### src/rtl/fnd_pkg.sv
// Shared types, widths and helper functions for the FND scan controller.
package fnd_pkg;

    localparam int CODE_W = 10;
    localparam int SEG_W  = 7;

    localparam logic [SEG_W-1:0] SEG_OFF = 7'h7F;

    typedef enum logic {
        ST_BLANK,
        ST_DRIVE
    } slot_state_e;

    // Active-low {g,f,e,d,c,b,a} pattern for a zero or one-hot digit code.
    function automatic logic [SEG_W-1:0] seg_decode(input logic [CODE_W-1:0] code);
        logic [SEG_W-1:0] segs;
        case (code)
            10'd0:   segs = 7'b1000000;
            10'd1:   segs = 7'b1111001;
            10'd2:   segs = 7'b0100100;
            10'd4:   segs = 7'b0110000;
            10'd8:   segs = 7'b0011001;
            10'd16:  segs = 7'b0010010;
            10'd32:  segs = 7'b0000010;
            10'd64:  segs = 7'b1111000;
            10'd128: segs = 7'b0000000;
            10'd256: segs = 7'b0011000;
            10'd512: segs = 7'b0001000;
            default: segs = SEG_OFF;
        endcase
        return segs;
    endfunction

    // A code is legal when it is zero or has exactly one bit set.
    function automatic logic is_valid_code(input logic [CODE_W-1:0] code);
        return (code & (code - 10'd1)) == '0;
    endfunction

endpackage

### src/rtl/fnd_slot_timer.sv
// Slot sequencer: alternates blanking gaps and digit drive windows, walks the
// digit index and flags the frame boundary.
module fnd_slot_timer
    import fnd_pkg::*;
#(
    parameter int NUM_DIGITS   = 6,
    parameter int TICK_DIV     = 50000,
    parameter int BLANK_CYCLES = 16,
    parameter int IDX_W        = (NUM_DIGITS > 1) ? $clog2(NUM_DIGITS) : 1
) (
    input  logic             clk,
    input  logic             rst_n,
    output slot_state_e      state_o,
    output logic [IDX_W-1:0] idx_o,
    output logic             frame_boundary_o
);

    localparam int MAX_LEN = (TICK_DIV > BLANK_CYCLES) ? TICK_DIV : BLANK_CYCLES;
    localparam int CNT_W   = $clog2(MAX_LEN + 1);

    localparam logic [CNT_W-1:0] TICK_LAST  = CNT_W'(TICK_DIV - 1);
    localparam logic [CNT_W-1:0] BLANK_LAST = CNT_W'(BLANK_CYCLES - 1);
    localparam logic [IDX_W-1:0] IDX_LAST   = IDX_W'(NUM_DIGITS - 1);

    slot_state_e      state_q;
    logic [CNT_W-1:0] cnt_q;
    logic [IDX_W-1:0] idx_q;

    // Slot FSM: count out each phase, restart the counter on every phase change.
    always_ff @(posedge clk or negedge rst_n) begin
        if (!rst_n) begin
            state_q <= ST_BLANK;
            cnt_q   <= '0;
            idx_q   <= '0;
        end else begin
            case (state_q)
                ST_BLANK: begin
                    if (cnt_q == BLANK_LAST) begin
                        state_q <= ST_DRIVE;
                        cnt_q   <= '0;
                    end else begin
                        cnt_q <= cnt_q + CNT_W'(1);
                    end
                end
                ST_DRIVE: begin
                    if (cnt_q == TICK_LAST) begin
                        state_q <= ST_BLANK;
                        cnt_q   <= '0;
                        idx_q   <= (idx_q == IDX_LAST) ? '0 : idx_q + IDX_W'(1);
                    end else begin
                        cnt_q <= cnt_q + CNT_W'(1);
                    end
                end
                default: begin
                    state_q <= ST_BLANK;
                    cnt_q   <= '0;
                end
            endcase
        end
    end

    // The boundary is the last drive cycle of the last digit, i.e. the edge where idx wraps.
    always_comb begin
        frame_boundary_o = (state_q == ST_DRIVE) && (cnt_q == TICK_LAST) && (idx_q == IDX_LAST);
    end

    assign state_o = state_q;
    assign idx_o   = idx_q;

endmodule

### src/rtl/fnd_scan_ctrl.sv
// Multiplexed common-anode FND driver with double-buffered digit codes and
// frame-synchronous bank swap.
module fnd_scan_ctrl
    import fnd_pkg::*;
#(
    parameter int NUM_DIGITS   = 6,
    parameter int TICK_DIV     = 50000,
    parameter int BLANK_CYCLES = 16
) (
    input  logic                  clk,
    input  logic                  rst_n,
    input  logic                  wr_en,
    input  logic [2:0]            wr_idx,
    input  logic [CODE_W-1:0]     wr_code,
    input  logic                  commit,
    output logic                  wr_ready,
    input  logic                  blank_all,
    output logic [SEG_W-1:0]      seg,
    output logic [NUM_DIGITS-1:0] dig_sel,
    output logic                  err
);

    localparam int IDX_W = (NUM_DIGITS > 1) ? $clog2(NUM_DIGITS) : 1;
    localparam logic [3:0] DIGITS = 4'(NUM_DIGITS);

    slot_state_e      slot_state;
    logic [IDX_W-1:0] slot_idx;
    logic             frame_boundary;

    fnd_slot_timer #(
        .NUM_DIGITS  (NUM_DIGITS),
        .TICK_DIV    (TICK_DIV),
        .BLANK_CYCLES(BLANK_CYCLES),
        .IDX_W       (IDX_W)
    ) u_timer (
        .clk             (clk),
        .rst_n           (rst_n),
        .state_o         (slot_state),
        .idx_o           (slot_idx),
        .frame_boundary_o(frame_boundary)
    );

    logic [CODE_W-1:0]     active_q [NUM_DIGITS];
    logic [CODE_W-1:0]     active_d [NUM_DIGITS];
    logic [CODE_W-1:0]     shadow_q [NUM_DIGITS];
    logic [CODE_W-1:0]     shadow_d [NUM_DIGITS];
    logic                  pending_q, pending_d;
    logic                  wr_ready_q, wr_ready_d;
    logic                  err_q, err_d;
    logic [SEG_W-1:0]      seg_q, seg_d;
    logic [NUM_DIGITS-1:0] dig_sel_q, dig_sel_d;
    logic                  wr_take;
    logic                  wr_good;
    logic [CODE_W-1:0]     cur_code;

    // Host side: shadow writes, error flag, and the commit that waits for a frame boundary.
    always_comb begin
        shadow_d   = shadow_q;
        active_d   = active_q;
        pending_d  = pending_q;
        wr_ready_d = wr_ready_q;
        err_d      = err_q;
        wr_take    = wr_en && wr_ready_q;
        wr_good    = ({1'b0, wr_idx} < DIGITS) && is_valid_code(wr_code);
        if (wr_take) begin
            if (wr_good) begin
                for (int i = 0; i < NUM_DIGITS; i++) begin
                    if (wr_idx == 3'(i)) begin
                        shadow_d[i] = wr_code;
                    end
                end
            end else begin
                err_d = 1'b1;
            end
        end
        if (frame_boundary && pending_q) begin
            active_d   = shadow_q;
            pending_d  = 1'b0;
            wr_ready_d = 1'b1;
        end else if (commit && wr_ready_q) begin
            pending_d  = 1'b1;
            wr_ready_d = 1'b0;
        end
    end

    // Pin side: pick the active code for the current slot and shape the next pin values.
    always_comb begin
        cur_code = '0;
        for (int i = 0; i < NUM_DIGITS; i++) begin
            if (slot_idx == IDX_W'(i)) begin
                cur_code = active_q[i];
            end
        end
        seg_d     = SEG_OFF;
        dig_sel_d = '1;
        if (!blank_all && (slot_state == ST_DRIVE)) begin
            seg_d = seg_decode(cur_code);
            for (int i = 0; i < NUM_DIGITS; i++) begin
                if (slot_idx == IDX_W'(i)) begin
                    dig_sel_d[i] = 1'b0;
                end
            end
        end
    end

    // State and output registers; reset drops any pending commit and darkens the display.
    always_ff @(posedge clk or negedge rst_n) begin
        if (!rst_n) begin
            for (int i = 0; i < NUM_DIGITS; i++) begin
                active_q[i] <= '0;
                shadow_q[i] <= '0;
            end
            pending_q  <= 1'b0;
            wr_ready_q <= 1'b1;
            err_q      <= 1'b0;
            seg_q      <= SEG_OFF;
            dig_sel_q  <= '1;
        end else begin
            for (int i = 0; i < NUM_DIGITS; i++) begin
                active_q[i] <= active_d[i];
                shadow_q[i] <= shadow_d[i];
            end
            pending_q  <= pending_d;
            wr_ready_q <= wr_ready_d;
            err_q      <= err_d;
            seg_q      <= seg_d;
            dig_sel_q  <= dig_sel_d;
        end
    end

    assign wr_ready = wr_ready_q;
    assign err      = err_q;
    assign seg      = seg_q;
    assign dig_sel  = dig_sel_q;

endmodule
### config.mk
export PLATFORM = ihp-sg13g2
export DESIGN_NAME = fnd_scan_ctrl
export DESIGN_NICKNAME = d
export VERILOG_FILES = /design/src/rtl/fnd_pkg.sv /design/src/rtl/fnd_slot_timer.sv /design/src/rtl/fnd_scan_ctrl.sv
export SDC_FILE = /design/constraint.sdc
export NUM_CORES = 1
export LEC_CHECK = 0
export BUFFER_PORTS_ARGS = -buffer_cell sg13g2_buf_1
export CORE_MARGIN = 20
export CORE_UTILIZATION = 57
export DETAILED_ROUTE_END_ITERATION = 10
export GPL_TIMING_DRIVEN = 0
export PLACE_DENSITY = 0.82
export SYNTH_ARGS = -nofsm -noshare
export SYNTH_HDL_FRONTEND = slang
export SYNTH_SLANG_ARGS = --single-unit
### constraint.sdc
create_clock -name clk -period 1.95 [get_ports clk]
set_clock_uncertainty 0.15 [all_clocks]
set_input_delay 0.0975 -clock clk [delete_from_list [all_inputs] [get_ports clk]]
set_output_delay 0.0975 -clock clk [all_outputs]
set_load 0.01 [all_outputs]
==> results of run 1 <==
[cell type report]
class | count | area, µm² | share of cell area, %
Sequential cell | 156 | 7650 | 47.2
Multi-Input combinational cell | 347 | 4760 | 29.4
Clock buffer | 49 | 1500 | 9.29
Timing Repair Buffer | 126 | 1420 | 8.78
Buffer | 49 | 653 | 4.04
Inverter | 32 | 180 | 1.11
Clock inverter | 4 | 21.8 | 0.135
[flip-flops by register name, indices dropped and copies added, names as in the netlist, 3 cells and up]
register / count
active_q: 60
dig_sel: 6
seg: 7
shadow_q: 60
u_timer.cnt_q: 16
u_timer.idx_o: 3
[layout by cell type, fill, tap and decap left out, types with 16 or more instances in the layout]
cell type	netlist	final
sg13g2_dfrbpq_1	156	154
sg13g2_mux2_1	141	141
sg13g2_buf_1	15	91
sg13g2_buf_8	3	41
sg13g2_buf_2	23	35
sg13g2_inv_1	31	33
sg13g2_buf_16	3	25
sg13g2_nand2_1	25	23
sg13g2_nor2_1	19	19
sg13g2_dlygate4sd3_1	0	19
sg13g2_nand4_1	16	16
[metal layers]
| layer | global-route usage (%) | vias to the layer above | share of wire, % |
|---|---|---|---|
| Metal1 | - | 2528 | - |
| Metal2 | 23.9 | 2490 | 52 |
| Metal3 | 14.3 | 235 | 41 |
| Metal4 | 0.600 | 4 | 6.3 |
| Metal5 | 0.0479 | - | 0.24 |
[power groups by stage]
stage | combinational, mW | clock, mW | sequential (mW)
floorplan | 0.0310 | 0 | 4.37
global placement | 0.0880 | 0 | 4.40
detailed placement | 0.107 | 0 | 4.36
CTS | 0.130 | 3.52 | 4.33
global route | 0.144 | 3.68 | 4.33
finish | 0.131 | 3.52 | 4.33
[path summary, 6_finish.rpt]
| path | from | end | slack, ps |
|---|---|---|---|
| max reg2reg | u_timer.idx_o[1] | seg[4] | -150 |
| min reg2reg | u_timer.cnt_q[3] | u_timer.cnt_q[3] | 130 |
| min | wr_idx[1] | shadow_q[20] | 30 |
| max | u_timer.idx_o[1] | seg[4] | -150 |
| min in group asynchronous | rst_n | u_timer.idx_o[1] | 350 |
| max in group asynchronous | rst_n | shadow_q[49] | 650 |
[critical path, cell delays in order, from the launching register on]
cell             delay, ps
sg13g2_dfrbpq_2        210
sg13g2_buf_8           100
sg13g2_buf_8            90
sg13g2_mux2_1          160
sg13g2_mux2_1          130
sg13g2_a221oi_1        180
sg13g2_buf_2           140
sg13g2_buf_1            90
sg13g2_nand3_1         150
sg13g2_nor4_2          270
sg13g2_nor4_2          130
sg13g2_buf_2           110
sg13g2_a21oi_2          70
[timing repair]
action	CTS	global route
gates resized for setup	37	35
cloned	0	0
hold endpoints to repair	78	0
setup buffers	16	18
setup endpoints to repair	67	104
pin swaps	9	8
hold buffers	19	0
[kinds of logic after synthesis]
logic type                Yosys count
AOI/OAI and AO/OA                  49
buffers and inverters              81
xor gates and xnor gates           21
muxes                             141
and+or+nand+nor                   136
DFF                               156
[per-stage QoR]
stage               setup TNS (ps)  cells  power (mW)  cell area [µm²]
finish                        -756    763        7.98            16200
global route                 -1310    763        8.16            16200
CTS                          -5.83    745        7.98            15800
detailed placement          -32010    657        4.47            13700
global placement           -314030    606        4.49            13300
floorplan                        0    584        4.40            13100
==> results.json, run 1 <==
{
  "run_status": "complete, but fails checks",
  "violations": "max-fanout violations, negative setup slack",
  "cells_taking_the_most_area_after_synthesis": "sg13g2_dfrbpq_1, sg13g2_mux2_1, sg13g2_xnor2_1",
  "floorplan.rows": 39,
  "fin_hold_ws_ps": 34.9,
  "postSynth.topFlopCell": "sg13g2_dfrbpq_1",
  "post_synth_and_or_nand_nor_area_fraction_pct": 10.0,
  "metal2_length_um": 13500,
  "n_tap_cell": 0,
  "synth_comb_area_leader": "multiplexers",
  "timing.critical_path.arrival_ps": 2180,
  "grtUsageTotal_pct": 9.41,
  "drt_pre_antenna_iters": 5,
  "first_global_vias": 5343,
  "crit_path_end_kind": "flip-flop",
  "pin_count": 33,
  "dp_hpwl_um": 17400,
  "clock_pin_slew_reported_for_the_worst_setup_and_hold_paths_after_clock_tree_synthesis_ps": 30,
  "clock_tree.root_cell": "sg13g2_buf_8",
  "grt_overflow": 0,
  "yosys_synthesis_warning_count": 1,
  "fillers": 828,
  "synth_seq_cells": 156,
  "yosys.cell_count.top_type": "sg13g2_dfrbpq_1",
  "irDropWorstVdd_v": 0.00459,
  "routed-wl-metal3_um": 10800,
  "finish.utilization_pct": 72.6,
  "avgSynthCellArea_um2": 22.5,
  "drv_slew": 0,
  "synth_seq_area_share_pct": 58.2,
  "numClockSinks": 156,
  "port_buffers": 22,
  "cts.htree.levels": 5,
  "timing.critical_path.required_ps": 2040,
  "sequential_power_share_pct": 54.2,
  "hold_path_depth": 4,
  "post_drt_wl_per_cell_um": 34.1,
  "worstRegToRegCells": 12,
  "max_clock_freq_mhz": 477,
  "timing.final.setup_violations": 7,
  "tightest_slew_ps": 261,
  "drt_iter0_markers": 431,
  "max_slew_margin_pct": 89.6,
  "fin_crit_ps": 2100,
  "gp_congestion": 0.484,
  "max_fanout_violation_count": 1,
  "floorplan.core_area_um2": 22300,
  "power.density_cell_area_nw_per_um2": 493,
  "combinationalPowerShare_pct": 1.6,
  "power.switching_mw": 1.17,
  "start_util_pct": 58.9,
  "max_cap_viol_count": 0,
  "finalWorstSetupSlack_ps": -145,
  "grt_antenna_before_repair": 0,
  "ys_top_cells_by_count": "sg13g2_dfrbpq_1, sg13g2_mux2_1, sg13g2_inv_1",
  "crit_fanout": 8,
  "worstHoldPathType": "in -> reg",
  "synth.area.mux_share_pct": 19.5,
  "route.final.wire_length_um": 26000,
  "remaining_drc_errors": 0,
  "synth_compound_gate_area_share_pct": 4.04,
  "die_outline_area_um2": 36800,
  "ctsLongestPathBuffers": 3,
  "synth_area_leader_cell": "sg13g2_dfrbpq_1",
  "rsz0062_at_grt": "true",
  "cts_tree": "done",
  "synth_nets": 602,
  "dr_total_vias": 5257,
  "drt.antenna.violating_nets": 0,
  "power.clock.fraction_pct": 44.1,
  "die-height_um": 192,
  "cp-start-kind": "flip-flop",
  "post_synth_inst_count": 584,
  "pin_count_of_the_biggest_net_entering_global_routing": 17,
  "drive_above_1_share_pct": 17.4,
  "switching_share_pct": 14.7,
  "antenna_cells": 0,
  "layout.nets": 779,
  "fin_crit_sh_pct": 107,
  "clk-insertion-delay-late_ps": 370,
  "cell_internal_pwr_mw": 6.81,
  "synth_xor_xnor_area_share_pct": 2.32,
  "via_count_normalized_by_instance_count": 6.89,
  "chipWidth_um": 192,
  "syn-cell-area_um2": 13100,
  "crit_type": "reg -> reg",
  "placement.setup.worst_slack_ps": -776,
  "grt_pass1_wl_um": 38600,
  "ys_types": 35,
  "leakage_nw": 542,
  "hold_viol_final": 0,
  "route.metal4.wl_um": 1630,
  "cts_buffers": 49,
  "flow.area_growth_from_synthesis_pct": 23.3,
  "yosys.area.top_type_share_pct": 58.2
}
Note: power is estimated with default switching activity, not from simulation.
==> run 2: changes to the inputs <==
--- a/config.mk
+++ b/config.mk
@@ -5,12 +5,12 @@
 export SDC_FILE = /design/constraint.sdc
 export NUM_CORES = 1
 export LEC_CHECK = 0
-export BUFFER_PORTS_ARGS = -buffer_cell sg13g2_buf_1
+export BUFFER_PORTS_ARGS = -buffer_cell sg13g2_buf_2
 export CORE_MARGIN = 20
-export CORE_UTILIZATION = 57
+export CORE_UTILIZATION = 45
 export DETAILED_ROUTE_END_ITERATION = 10
 export GPL_TIMING_DRIVEN = 0
-export PLACE_DENSITY = 0.82
+export PLACE_DENSITY = 0.68
 export SYNTH_ARGS = -nofsm -noshare
 export SYNTH_HDL_FRONTEND = slang
 export SYNTH_SLANG_ARGS = --single-unit
==> results.json, run 2 (synthesis gave the netlist of run 1 again) <==
{
  "route.final.wire_length_um": 25900,
  "grtUsageTotal_pct": 7.64,
  "drt_pre_antenna_iters": 6,
  "via_count_normalized_by_instance_count": 6.60,
  "post-layout-total-power_mw": 7.99,
  "cts.htree.levels": 5,
  "port_buffers": 22,
  "numClockSinks": 156,
  "ctsLongestPathBuffers": 3,
  "timing.critical_path.arrival_ps": 2090,
  "dpl.cell_count": 658,
  "gp_congestion": 0.496,
  "antenna_cells": 0,
  "flow.area_growth_from_synthesis_pct": 22.9,
  "critical_path.max_stage_delay_ps": 200,
  "dr_total_vias": 5054,
  "cts_tree": "done",
  "most_common_cell_after_layout_fill_and_taps_aside": "sg13g2_dfrbpq_1",
  "grt_pass1_wl_um": 38300,
  "biggestRegsByFlops": "active_q (60), shadow_q (60), u_timer.cnt_q (16)",
  "rsz0062_at_grt": "true",
  "drt_iter0_markers": 253,
  "finalWorstSetupSlack_ps": -76.1,
  "grt_antenna_before_repair": 0,
  "totalNegativeSetupSlack_ps": -241,
  "multiInputGateArea_um2": 4780,
  "tightest_slew_ps": 370,
  "n_tap_cell": 0,
  "crit_path_end_kind": "flip-flop",
  "power.density_cell_area_nw_per_um2": 495,
  "critical_path.n_buffers_inverters": 5,
  "first_global_vias": 5160,
  "leakage_nw": 895,
  "die_outline_area_um2": 44400,
  "crit_type": "reg -> reg",
  "clock_pin_slew_reported_for_the_worst_setup_and_hold_paths_after_clock_tree_synthesis_ps": 30,
  "cp-start-kind": "flip-flop",
  "die-height_um": 211,
  "max_clock_freq_mhz": 494,
  "floorplan.rows": 44,
  "fin_crit_ps": 2030,
  "irDropWorstVdd_v": 0.00633,
  "cp_cell_sequence": "buf_8, buf_4, mux2_1, mux2_1, a22oi_1, buf_8, nand3_1, buf_4, nor4_2, buf_2, nor3_2, a221oi_1",
  "fin_hold_ws_ps": 25.9,
  "fin_crit_sh_pct": 104,
  "timing.critical_path.required_ps": 2010,
  "drt.antenna.violating_nets": 0,
  "run_status": "complete, but fails checks",
  "drive_above_1_share_pct": 20.0,
  "max_fanout_violation_count": 1,
  "pin_count_of_the_biggest_net_entering_global_routing": 17,
  "final-seq-area_um2": 7650,
  "finish.cell_count_without_fillers": 766,
  "timing.final.setup_violations": 7,
  "worstHoldPathType": "in -> reg",
  "floorplan.core_area_um2": 28300,
  "drv_slew": 0,
  "remaining_drc_errors": 0,
  "post_drt_wl_per_cell_um": 33.8,
  "max_cap_viol_count": 0,
  "clk-insertion-delay-late_ps": 380,
  "cp_top_delay_family": "buffers and inverters",
  "max_slew_margin_pct": 85.3,
  "timing.critical_path.slowest_stage_cell": "sg13g2_dfrbpq_1",
  "violations": "max-fanout violations, negative setup slack",
  "fillers": 1433,
  "clock_tree.root_cell": "sg13g2_buf_8",
  "chipWidth_um": 211,
  "hold_viol_final": 0,
  "most-common-layout-cells": "sg13g2_dfrbpq_1, sg13g2_mux2_1, sg13g2_buf_1, sg13g2_buf_2, sg13g2_buf_8",
  "cts_buffers": 49,
  "crit_fanout": 8,
  "grt_overflow": 0,
  "placement.setup.worst_slack_ps": -675,
  "pin_count": 33,
  "dp_hpwl_um": 17800,
  "layout.nets": 782,
  "start_util_pct": 46.3
}
[run 2: per-layer routing]
layer	GRT usage, %	wire length [µm]	vias up
Metal5	0	5	-
Metal4	0.0696	1140	2
Metal3	12.4	11400	168
Metal2	18.8	13400	2356
Metal1	-	-	2528
[run 2: path summary, 6_finish.rpt]
path,from,endpoint,slack [ps],cells past startpoint
worst min-delay path,wr_idx[0],shadow_q[30],30,5
max in group asynchronous,rst_n,u_timer.cnt_q[0],590,7
worst max-delay path,u_timer.idx_o[1],seg[3],-80,12
worst max register to register,u_timer.idx_o[1],seg[3],-80,12
worst min register to register,u_timer.cnt_q[0],u_timer.cnt_q[0],120,1
min in group asynchronous,rst_n,shadow_q[8],50,3
[run 2: cell type report]
cell class	count	area share [%]
Sequential cell	156	47.4
Multi-Input combinational cell	347	29.6
Clock buffer	49	9.33
Timing Repair Buffer	132	8.55
Buffer	46	3.84
Inverter	32	1.11
Clock inverter	4	0.135
[run 2: metrics by stage]
step	cell area (µm²)	util, %
6_report	16100	56.9
5_1_grt	16100	56.9
4_1_cts	15900	56.0
3_5_place_dp	13700	48.3
3_3_place_gp	13300	47.0
2_1_floorplan	13100	-
[run 2: repair_timing]
action                                  CTS  global route
pin swaps                                11            18
gates resized for setup                  44            21
hold buffers                             18             0
setup buffers                            20            20
endpoints found under the hold margin    74             0
endpoints found under the setup margin   69            60
[run 2: report_power, final]
group          internal (mW)  switching [mW]
sequential              4.33         0.00309
clock                   2.44            1.09
combinational         0.0493          0.0876
[run 2: worst reg2reg max path, stage by stage, from the launching register on]
cell	delay, ps
sg13g2_dfrbpq_1	200
sg13g2_buf_8	90
sg13g2_buf_4	120
sg13g2_mux2_1	180
sg13g2_mux2_1	140
sg13g2_a22oi_1	140
sg13g2_buf_8	120
sg13g2_nand3_1	90
sg13g2_buf_4	110
sg13g2_nor4_2	190
sg13g2_buf_2	140
sg13g2_nor3_2	40
sg13g2_a221oi_1	150
